<file path="config.mk">
export PLATFORM = asap7
export DESIGN_NAME = sprite_bounce_ctrl
export DESIGN_NICKNAME = d
export VERILOG_FILES = /design/src/rtl/sprite_bounce_ctrl_pkg.sv /design/src/rtl/sprite_bounce_ctrl_frame_tick_gen.sv /design/src/rtl/sprite_bounce_ctrl.sv
export SDC_FILE = /design/constraint.sdc
export NUM_CORES = 1
export LEC_CHECK = 0
export ABC_CLOCK_PERIOD_IN_PS = 540
export BUFFER_PORTS_ARGS = -buffer_cell BUFx2_ASAP7_75t_R
export CORE_MARGIN = 1
export CORE_UTILIZATION = 37
export CORNER = WC
export CTS_BUF_LIST = BUFx4_ASAP7_75t_R
export DETAILED_ROUTE_END_ITERATION = 7
export GPL_ROUTABILITY_DRIVEN = 0
export PLACE_DENSITY = 0.67
export REMOVE_ABC_BUFFERS = 1
export SLEW_MARGIN = 0
export SYNTH_ARGS = -nofsm -noshare
export SYNTH_HDL_FRONTEND = slang
export SYNTH_HIERARCHICAL = 1
export SYNTH_MINIMUM_KEEP_SIZE = 0
export SYNTH_SLANG_ARGS = --single-unit
export TNS_END_PERCENT = 1
</file>
<file path="constraint.sdc">
# times in ps, capacitances in fF
create_clock -name clk -period 540 [get_ports clk]
set_input_delay 0 -clock clk [delete_from_list [all_inputs] [get_ports clk]]
set_output_delay 0 -clock clk [all_outputs]
set_load 0.5 [all_outputs]
</file>
<file path="src/rtl/sprite_bounce_ctrl_pkg.sv">
// Shared definitions for the bouncing-sprite motion sequencer: FSM states,
// coordinate width, default screen geometry and the per-axis reflect rule.
package sprite_bounce_ctrl_pkg;

    localparam int unsigned COORD_W      = 11;
    localparam int unsigned DEF_H_ACTIVE = 640;
    localparam int unsigned DEF_V_ACTIVE = 480;
    localparam int unsigned DEF_SPR_W    = 16;
    localparam int unsigned DEF_SPR_H    = 16;

    typedef enum logic [1:0] {
        ST_IDLE,
        ST_CALC_X,
        ST_CALC_Y,
        ST_COMMIT
    } state_e;

    typedef struct packed {
        logic [COORD_W-1:0] pos;
        logic               dir;
    } axis_t;

    // One axis step with clamping; the extra sum bit keeps the compare from wrapping.
    function automatic axis_t axis_step(input logic [COORD_W-1:0] pos,
                                        input logic               dir,
                                        input logic [COORD_W-1:0] step,
                                        input logic [COORD_W-1:0] lim);
        logic [COORD_W:0] sum;
        axis_t            r;
        sum   = {1'b0, pos} + {1'b0, step};
        r.pos = pos;
        r.dir = dir;
        if (dir) begin
            if (sum >= {1'b0, lim}) begin
                r.pos = lim;
                r.dir = 1'b0;
            end else begin
                r.pos = sum[COORD_W-1:0];
            end
        end else begin
            if (pos <= step) begin
                r.pos = '0;
                r.dir = 1'b1;
            end else begin
                r.pos = pos - step;
            end
        end
        return r;
    endfunction

endpackage

</file>
<file path="src/rtl/sprite_bounce_ctrl_frame_tick_gen.sv">
// Vsync leading-edge detector with a FRAMES_PER divider; emits a one-cycle
// tick in the edge cycle when the divider reaches its last count.
module frame_tick_gen #(
    parameter int unsigned FRAMES_PER = 1,
    parameter bit          VSYNC_POL  = 1'b0
) (
    input  logic clk,
    input  logic rst,
    input  logic vsync_i,
    input  logic enable_i,
    output logic tick_o
);

    localparam logic [7:0] DIV_LAST = 8'(FRAMES_PER - 1);

    logic       vs_q;
    logic [7:0] div_q;
    logic [7:0] div_d;
    logic       lead_edge;

    assign lead_edge = (vsync_i == VSYNC_POL) && (vs_q != VSYNC_POL);

    always_comb begin
        div_d  = div_q;
        tick_o = 1'b0;
        if (enable_i && lead_edge) begin
            if (div_q == DIV_LAST) begin
                div_d  = '0;
                tick_o = 1'b1;
            end else begin
                div_d = div_q + 8'd1;
            end
        end
    end

    always_ff @(posedge clk) begin
        if (rst) begin
            vs_q  <= ~VSYNC_POL;
            div_q <= '0;
        end else begin
            vs_q  <= vsync_i;
            div_q <= div_d;
        end
    end

endmodule

</file>
<file path="src/rtl/sprite_bounce_ctrl.sv">
// Per-frame sprite motion sequencer: computes X then Y into shadow registers
// and commits both together after the vsync leading edge.
module sprite_bounce_ctrl
    import sprite_bounce_ctrl_pkg::*;
#(
    parameter int unsigned H_ACTIVE   = DEF_H_ACTIVE,
    parameter int unsigned V_ACTIVE   = DEF_V_ACTIVE,
    parameter int unsigned SPR_W      = DEF_SPR_W,
    parameter int unsigned SPR_H      = DEF_SPR_H,
    parameter int unsigned STEP       = 1,
    parameter int unsigned FRAMES_PER = 1,
    parameter int unsigned X_INIT     = 0,
    parameter int unsigned Y_INIT     = 0,
    parameter bit          VSYNC_POL  = 1'b0
) (
    input  logic               clk,
    input  logic               rst,
    input  logic               vsync,
    input  logic               enable,
    output logic [COORD_W-1:0] spr_x,
    output logic [COORD_W-1:0] spr_y,
    output logic               dir_x,
    output logic               dir_y,
    output logic               pos_update,
    output logic [1:0]         bounce,
    output logic               busy
);

    localparam logic [COORD_W-1:0] X_MAX  = COORD_W'(H_ACTIVE - SPR_W);
    localparam logic [COORD_W-1:0] Y_MAX  = COORD_W'(V_ACTIVE - SPR_H);
    localparam logic [COORD_W-1:0] STEP_C = COORD_W'(STEP);
    localparam logic [COORD_W-1:0] X_RST  = COORD_W'(X_INIT);
    localparam logic [COORD_W-1:0] Y_RST  = COORD_W'(Y_INIT);

    state_e             state_q, state_d;
    logic [COORD_W-1:0] x_q, x_d, y_q, y_d;
    logic               dx_q, dx_d, dy_q, dy_d;
    logic [COORD_W-1:0] nx_q, nx_d, ny_q, ny_d;
    logic               ndx_q, ndx_d, ndy_q, ndy_d;
    logic               rfx_q, rfx_d, rfy_q, rfy_d;
    logic               pu_q, pu_d;
    logic [1:0]         bounce_q, bounce_d;
    logic               tick;
    axis_t              ax_w, ay_w;

    frame_tick_gen #(
        .FRAMES_PER (FRAMES_PER),
        .VSYNC_POL  (VSYNC_POL)
    ) u_tick (
        .clk      (clk),
        .rst      (rst),
        .vsync_i  (vsync),
        .enable_i (enable),
        .tick_o   (tick)
    );

    assign ax_w = axis_step(x_q, dx_q, STEP_C, X_MAX);
    assign ay_w = axis_step(y_q, dy_q, STEP_C, Y_MAX);

    always_comb begin
        state_d  = state_q;
        x_d      = x_q;
        y_d      = y_q;
        dx_d     = dx_q;
        dy_d     = dy_q;
        nx_d     = nx_q;
        ny_d     = ny_q;
        ndx_d    = ndx_q;
        ndy_d    = ndy_q;
        rfx_d    = rfx_q;
        rfy_d    = rfy_q;
        pu_d     = 1'b0;
        bounce_d = '0;
        case (state_q)
            ST_IDLE: begin
                if (tick) state_d = ST_CALC_X;
            end
            ST_CALC_X: begin
                nx_d    = ax_w.pos;
                ndx_d   = ax_w.dir;
                rfx_d   = (ax_w.dir != dx_q);
                state_d = ST_CALC_Y;
            end
            ST_CALC_Y: begin
                ny_d    = ay_w.pos;
                ndy_d   = ay_w.dir;
                rfy_d   = (ay_w.dir != dy_q);
                state_d = ST_COMMIT;
            end
            ST_COMMIT: begin
                x_d      = nx_q;
                y_d      = ny_q;
                dx_d     = ndx_q;
                dy_d     = ndy_q;
                pu_d     = 1'b1;
                bounce_d = {rfy_q, rfx_q};
                state_d  = ST_IDLE;
            end
            default: state_d = ST_IDLE;
        endcase
    end

    // Reset also clears the shadows so an abandoned sequence leaves no trace.
    always_ff @(posedge clk) begin
        if (rst) begin
            state_q  <= ST_IDLE;
            x_q      <= X_RST;
            y_q      <= Y_RST;
            dx_q     <= 1'b1;
            dy_q     <= 1'b1;
            nx_q     <= '0;
            ny_q     <= '0;
            ndx_q    <= 1'b1;
            ndy_q    <= 1'b1;
            rfx_q    <= 1'b0;
            rfy_q    <= 1'b0;
            pu_q     <= 1'b0;
            bounce_q <= '0;
        end else begin
            state_q  <= state_d;
            x_q      <= x_d;
            y_q      <= y_d;
            dx_q     <= dx_d;
            dy_q     <= dy_d;
            nx_q     <= nx_d;
            ny_q     <= ny_d;
            ndx_q    <= ndx_d;
            ndy_q    <= ndy_d;
            rfx_q    <= rfx_d;
            rfy_q    <= rfy_d;
            pu_q     <= pu_d;
            bounce_q <= bounce_d;
        end
    end

    assign spr_x      = x_q;
    assign spr_y      = y_q;
    assign dir_x      = dx_q;
    assign dir_y      = dy_q;
    assign pos_update = pu_q;
    assign bounce     = bounce_q;
    assign busy       = (state_q != ST_IDLE);

endmodule

</file>
==> results.ini, run 1 <==
[status]
status=completed

[logic_synthesis]
synth.distinct_cells=34
netlist_area_sq_um=49.9
synth_largest_area_cell=DFFHQNx1
synth_top_area_share_pct=37.4
ys_ff_latch=64
synth.avg_cell_area_sq_um=0.134
yosysWarnings=33
ys_seq_area_share_pct=37.4
netlist_top_cells_area=DFFHQNx1 (37%), OAI22x1 (7.0%), XNOR2x2 (6.4%)
syn_inst=372

[worst_setup_path]
r2r-start=spr_y[1]
rrSetupSlack_ps=98
setup.worst_path.start=spr_y[1]
worstSetupStartpointType=flop
crit_path_end_kind=flop
cp.required_ps=610
critPathMaxFanout=10
crit_arrival_ps=512
crit_type=flop to flop

[detailed_routing]
drc=0
wl_m4_um=61
drt_first_pass_iters=3
drtAntennaViolNets=0
vias=3400
drt_iter0_drc=72
wl_m2_um=386
wl_um=920
wire_per_inst_um=1.92
via_per_inst=7.08
route.m3.wl_um=445

[sta]
worst_slew_pin_slew_ps=206
whs_ps=5.59
period_share_pct=81.8
clock_skew_ps=7.12
setup_violations=0
setup_ws_ps=98.5
slew_viol_final=0
grt_setup_unrepaired=no
timing.fmax_mhz=2260
slew_headroom_pct=35.6
timing.final.crit_period_ps=442
finalHoldViolations=0
tns_ps=0

[clock_network]
cts_buffers=9
insertion_delay_ps=91
cts_resized=0
cts_max_level=3
cts_root_buf=BUFx4
cts_tree=done
clk_path_buf_depth=2
clock-sinks=64
cts.clk_slew.worst_paths_ps=33

[layout]
diodes=0
nNetsFinal=396
final_common_cell=DFFHQNx1
areaGrowthSynthToFinish_pct=8.79
fillers=639
regArea_sq_um=18.7
stdcell_area_sq_um=54.3
drive_gt1_share_pct=33.6
multi_input_area_sq_um=26.7
final_cell_mix=DFFHQNx1 (64), BUFx2 (44), INVx1 (40)
fin_util_pct=41.4

[die]
die_w_um=13.6
initial_core_util_pct=38.1
core_area_sq_um=131
dieArea_sq_um=185
rows=42
die-height_um=13.6
num_io_pins=32

[placement]
port_buffers=31
placed_area_sq_um=52.6
place_ws_ps=99.4
dp_hpwl_um=627

[global_route]
grtUsageTotal_pct=6.38
grt_pass1_wl_um=1480
grt_max_degree=21
grt_pass1_vias=3108
grt_remaining_overflow=0

[power_and_ir_drop]
p_leak_uw=0.762
peakVddDrop_uv=1110
p_per_area_nw_per_um2=3690

[hold_path]
worstHoldStart=vsync
hold_path.class=input port to flop

[job]
cap_violations=0

## cell type report
class	count	area share [%]
Tap cell	84	4.51
Inverter	40	3.22
Clock inverter	6	0.671
Multi-Input combinational cell	231	49.2
Timing Repair Buffer	46	6.28
Clock buffer	9	1.69
Sequential cell	64	34.4
## report_power, final
| part | total [uW] | internal, uW | switching, uW |
|---|---|---|---|
| logic | 17.0 | 7.51 | 8.95 |
| clock network | 64.9 | 25.9 | 39.0 |
| registers | 118 | 115 | 2.96 |
## registers in the layout (all words and copies together) (netlist names)
register and cells:
spr_y 11, ndy_q 1, u_tick/vs_q 1, u_tick/div_q 8, spr_x 11, rfx_q 1
dir_x 1, state_q 2, pos_update 1, dir_y 1, ndx_q 1, rfy_q 1
bounce 2, nx_q 11, ny_q 11
## worst max-delay path, cell delays in order (launching register included)
cell and delay (ps):
DFFHQNx1 129, AND5x1 97, AND5x1 77, XNOR2x2 61, OAI22x1 20, AND2x2 36
## cell families (layout without fill, tap and decap cells)
group	after synthesis	after routing	share of synthesized area, %
simple gates	108	108	20.6
compound gates	100	100	25.5
buf+inv	77	101	9.06
flops	64	64	37.4
xor+xnor	23	23	7.42
## Yosys cell counts
master / instances
AOI21x1: 12
OR4x1: 10
OR5x1: 3
AOI211x1: 3
OA21x2: 5
XNOR2x1: 1
OR2x2: 8
AOI221x1: 5
INVx1: 40
XNOR2x2: 20
AO21x1: 21
DFFHQNx1: 64
BUFx2: 32
AO32x1: 2
OR4x2: 1
XOR2x2: 2
OR2x4: 1
AND2x2: 9
OAI21x1: 4
NAND2x1: 19
OA211x2: 12
AO31x2: 1
OAI22x1: 24
AND5x1: 7
NAND2x2: 1
AND3x1: 16
BUFx3: 5
OR3x1: 10
NOR2x1: 11
OR5x2: 2
AND4x1: 9
AO221x1: 2
OA22x2: 9
NOR3x1: 1
## final timing paths
path                           to  depth (start not counted)
setup reg to reg          ny_q[9]                          5
hold / removal    u_tick/div_q[4]                          5
setup / recovery          ny_q[9]                          5
hold reg to reg          spr_x[9]                          1
## through the flow
| stage | instances | total power [uW] |
|---|---|---|
| after floorplan | 335 | 135 |
| after global placement | 459 | 139 |
| after detailed placement | 459 | 139 |
| after CTS | 480 | 201 |
| after global routing | 480 | 207 |
| final | 480 | 200 |
## routing by layer
metal  vias up  part of all wire, %  GRT usage [%]
M4          31                  6.6           2.23
M7           -                    0              0
M6           0                    0              0
M1        1349                    -              -
M2        1877                   42           14.9
M5           0                  2.9           2.29
M3         143                   48           11.9
## what timing repair did
| item | in CTS | in global routing |
|---|---|---|
| hold endpoints to repair | 16 | 0 |
| hold buffers | 6 | 0 |
| setup buffers | 0 | 0 |
(Power assumes the default switching activity.)
==> run 2, diff against run 1 <==
Settings changed: ABC_AREA set to 1, ABC_CLOCK_PERIOD_IN_PS 540 to 415.
Clock period 540 ps to 415 ps, I/O delays scaled along.
==> results.ini, run 2 <==
[detailed_routing]
wl_um=1030
wl_m4_um=68
drt_first_pass_iters=2
via_per_inst=6.48
drtAntennaViolNets=0
wire_per_inst_um=1.75
vias=3804
route.m3.wl_um=501
drc=0
drt_iter0_drc=45
wl_m2_um=424

[clock_network]
cts_root_buf=BUFx4
clock-sinks=64
clk_path_buf_depth=2
cts_tree=done
cts_buffers=9
cts.clk_slew.worst_paths_ps=35
cts_max_level=3
insertion_delay_ps=92

[die]
die-height_um=14.2
core_area_sq_um=144
rows=44
num_io_pins=32
initial_core_util_pct=38.1
die_w_um=14.2
dieArea_sq_um=200

[power_and_ir_drop]
peakVddDrop_uv=1270
p_leak_uw=0.858
p_per_area_nw_per_um2=4320

[sta]
period_share_pct=99.5
timing.fmax_mhz=2420
setup_violations=0
timing.final.crit_period_ps=413
slew_headroom_pct=44.1
grt_setup_unrepaired=yes
finalHoldViolations=0
setup_ws_ps=2.26
slew_viol_final=0
clock_skew_ps=6.58
tns_ps=0
worst_slew_pin_slew_ps=179

[worst_setup_path]
path_buf_inv=0
crit_type=flop to flop
crit_arrival_ps=484
cp_top_family=simple AND/OR/NAND/NOR gates
path_cells=NOR2x2, NAND2x2, NOR2x2, NAND3x1, AND2x4, AOI21x1, NAND2x2, AO21x2
critPathMaxFanout=7
critical-path-max-stage-delay_ps=95
cpMaxStageDelayCell=DFFHQNx1
crit_path_end_kind=flop
worstSetupStartpointType=flop
cp.required_ps=486

[logic_synthesis]
yosysWarnings=33
netlist_area_sq_um=54.7
synth.distinct_cells=37
yosys_most_used_dff=DFFHQNx1
ys_seq_area_share_pct=34.1
syn_inst=430
synthArstFlopShare_pct=0
ys_ff_latch=64
netlist_top_cells_area=DFFHQNx1 (34%), AOI21x1 (7.0%), AO22x1 (5.3%)
yosys-top-cells-count=DFFHQNx1 (64), INVx1 (64), AOI21x1 (33)
synth.avg_cell_area_sq_um=0.127
synth_top_area_share_pct=34.1
synth_largest_area_cell=DFFHQNx1

[layout]
multi_input_area_sq_um=30.9
fillers=761
areaGrowthSynthToFinish_pct=14.2
regArea_sq_um=18.7
final_cell_mix=BUFx2 (68), INVx1 (64), DFFHQNx1 (64)
nNetsFinal=498
diodes=0
drive_gt1_share_pct=35.9
final_common_cell=BUFx2

[placement]
port_buffers=31
dp_hpwl_um=760
place_ws_ps=5.65

[global_route]
grt_remaining_overflow=0
grtUsageTotal_pct=6.69
grt_pass1_wl_um=1670
grt_pass1_vias=3626
grt_max_degree=26

[status]
status=completed

[job]
cap_violations=0

[hold_path]
hold_path.class=input port to flop

-- run 2: final timing paths --
kind,cells after the start,startpoint,slack (ps),to
max,8,spr_x[0],2,ndx_q
min,5,enable,4,u_tick/div_q[0]
max reg2reg,8,spr_x[0],2,ndx_q
min reg2reg,1,ndy_q,81,dir_y
-- run 2: timing repair --
action                                 CTS  global route
resized for setup                        0             5
setup buffers                            0             0
hold buffers                            10             0
endpoints found under the hold margin    6             0
setup endpoints to repair                0            20
-- run 2: cell type report --
class                      count  area share (%)
inverter                      73            5.46
clock buffer                   9            1.47
timing repair buffer          74            8.87
tap                           88            4.11
sequential                    64            29.9
multi-input combinational    272            49.4
clock inverter                 7           0.771
-- run 2: tightest hold or removal path, delay by kind of cell --
family | cells | cell delay (ps)
AND/OR/NAND/NOR | 2 | 46
AO/OA/AOI/OAI | 1 | 26
buffers and inverters | 2 | 46
-- run 2: logic make-up after synthesis --
family	synth area share [%]
AND/OR/NAND/NOR	25.0
flip-flops	34.1
XOR/XNOR	5.01
buffers and inverters	9.65
AO/OA/AOI/OAI	26.2
-- run 2: report_power, final --
group	internal, uW	total (uW)	switching (uW)
logic	11.7	28.0	15.6
clock network	35.1	88.8	53.6
registers	150	153	2.77
total	197	270	72.0
-- run 2: metal layers --
metal / up-vias / global-route usage (%) / part of all wire [%]
M7: - / 0 / 0
M6: 0 / 0 / 0
M5: 0 / 2.61 / 3.1
M4: 35 / 1.77 / 6.6
M3: 161 / 13.2 / 49
M2: 2071 / 15.0 / 41
M1: 1537 / - / -
-- run 2: through the flow --
step	instance area (sq um)	total power [uW]	hold slack (ps)	utilization, %	std cells
2_1_floorplan	52.8	179	-8.68	-	409
3_3_place_gp	60.2	186	37.3	41.9	561
3_5_place_dp	60.2	186	37.7	41.9	561
4_1_cts	62.3	272	1.98	43.3	587
5_1_grt	62.4	278	0.393	43.4	587
6_report	62.4	270	4.03	43.4	587
==> run 3, diff against run 2 <==
Settings changed: BUFFER_PORTS_ARGS -buffer_cell BUFx2_ASAP7_75t_R to not set, DONT_BUFFER_PORTS set to 1, PLACE_DENSITY 0.67 to 0.65.
==> results.ini, run 3 (synthesis gave the netlist of run 2 again) <==
[status]
status=completed

[detailed_routing]
wl_m2_um=408
wl_m4_um=66
wl_um=992
route.m3.wl_um=482
drc=0
vias=3602
drt_first_pass_iters=4
drtAntennaViolNets=0
wire_per_inst_um=1.78
drt_iter0_drc=33
via_per_inst=6.47

[worst_setup_path]
path_cells=INVx3, NAND2x2, NOR2x2, INVx1, OAI21x1, OAI21x1, AOI21x1, AOI21x1, NAND3x1, AOI21x1
critPathMaxFanout=7
cpMaxStageDelayCell=DFFHQNx1
worstSetupStartpointType=flop
path_buf_inv=2
crit_path_end_kind=flop
cp.required_ps=496
cp_top_family=compound AO/OA/AOI/OAI gates
setup.worst_path.start=spr_x[4]
r2r-start=spr_x[4]
crit_type=flop to flop
crit_top_cell=AOI21x1
critical-path-max-stage-delay_ps=104
crit_arrival_ps=496

[sta]
grt_setup_unrepaired=yes
timing.final.crit_period_ps=415
setup_violations=0
whs_ps=6.47
timing.fmax_mhz=2410
worst_slew_pin_slew_ps=197
period_share_pct=99.9
setup_ws_ps=0.405
clock_skew_ps=6.08
finalHoldViolations=0
slew_viol_final=0
slew_headroom_pct=38.4

[layout]
diodes=0
areaGrowthSynthToFinish_pct=10.0
fillers=725
drive_gt1_share_pct=31.8
final_cell_mix=INVx1 (64), DFFHQNx1 (64), BUFx2 (41)
instances_no_fill=557
nNetsFinal=469

[hold_path]
hold_path.class=input port to flop
worstHoldStart=enable

[clock_network]
cts.clk_slew.worst_paths_ps=31
cts_buffers=9
clock-sinks=64
cts_tree=done
cts_root_buf=BUFx4
cts_max_level=3
clk_path_buf_depth=2
insertion_delay_ps=91

[power_and_ir_drop]
pwr-share-seq_pct=57.9
p_per_area_nw_per_um2=4400
p_switching_uw=68.2
p_leak_uw=0.793
p_sw_share_pct=25.8
peakVddDrop_uv=1310
p_comb_share_pct=10.3
pwr-share-clk_pct=31.8
p_int_uw=196

[die]
num_io_pins=32
rows=44
die_w_um=14.2
core_area_sq_um=144
initial_core_util_pct=38.1
die-height_um=14.2
dieArea_sq_um=200

[global_route]
grtUsageTotal_pct=6.46
grt_max_degree=26
grt_pass1_wl_um=1620
grt_pass1_vias=3430
grt_remaining_overflow=0

[placement]
place_ws_ps=-0.379
port_buffers=0
dp_cells=532
dp_hpwl_um=760

[job]
cap_violations=0

[run 3: power by group through the flow]
stage / clock network [uW] / registers (uW) / logic, uW
floorplan: 0 / 159 / 20.4
global placement: 0 / 159 / 24.9
detailed placement: 0 / 159 / 25.0
CTS: 85.9 / 153 / 27.5
global route: 90.9 / 153 / 29.0
finish: 84.2 / 153 / 27.3
[run 3: final cells by class]
cell class              instances  area [sq um]  share of cell area (%)
well taps                      88          2.57                    4.26
flip-flops and latches         64          18.7                    31.0
clock inverters                 6         0.379                   0.630
clock buffers                   9         0.919                    1.53
repair buffers                 45          3.40                    5.64
inverters                      73          3.41                    5.67
multi-input cells             272          30.9                    51.3
[run 3: tightest hold or removal path: stages]
cell     delay [ps]
BUFx2            27
NAND3x2          28
NOR3x1           24
AOI21x1          24
NOR2x2           16
[run 3: per-layer routing]
metal | vias up | part of all wire (%) | GRT usage (%)
M1 | 1478 | - | -
M2 | 1965 | 41 | 14.2
M3 | 126 | 49 | 12.7
M4 | 33 | 6.7 | 2.20
M5 | 0 | 3.5 | 2.42
M6 | 0 | 0 | 0
M7 | - | 0 | 0
[run 3: path summary, 6_finish.rpt]
check,endpoint,slack [ps],depth (start not counted)
max,nx_q[0],0.4,10
max reg2reg,nx_q[0],0.4,10
min,u_tick/div_q[5],6,5
min reg2reg,dir_y,80,1
[run 3: through the flow]
stage               setup TNS, ps  instance area, sq um  power, uW  util [%]
floorplan                   -67.0                  52.8        179         -
global placement                0                  58.0        184      40.4
detailed placement         -0.379                  58.0        184      40.4
CTS                             0                  60.1        267      41.8
global route                 -112                  60.2        273      41.9
finish                          0                  60.2        265      41.9
[run 3: timing repair]
action,4_1_cts,5_1_grt
hold buffers,9,0
endpoints found under the setup margin,1,18
cloned,0,0
hold endpoints to repair,46,0
gates resized for setup,0,3
setup buffers,1,0
pin swaps,0,5
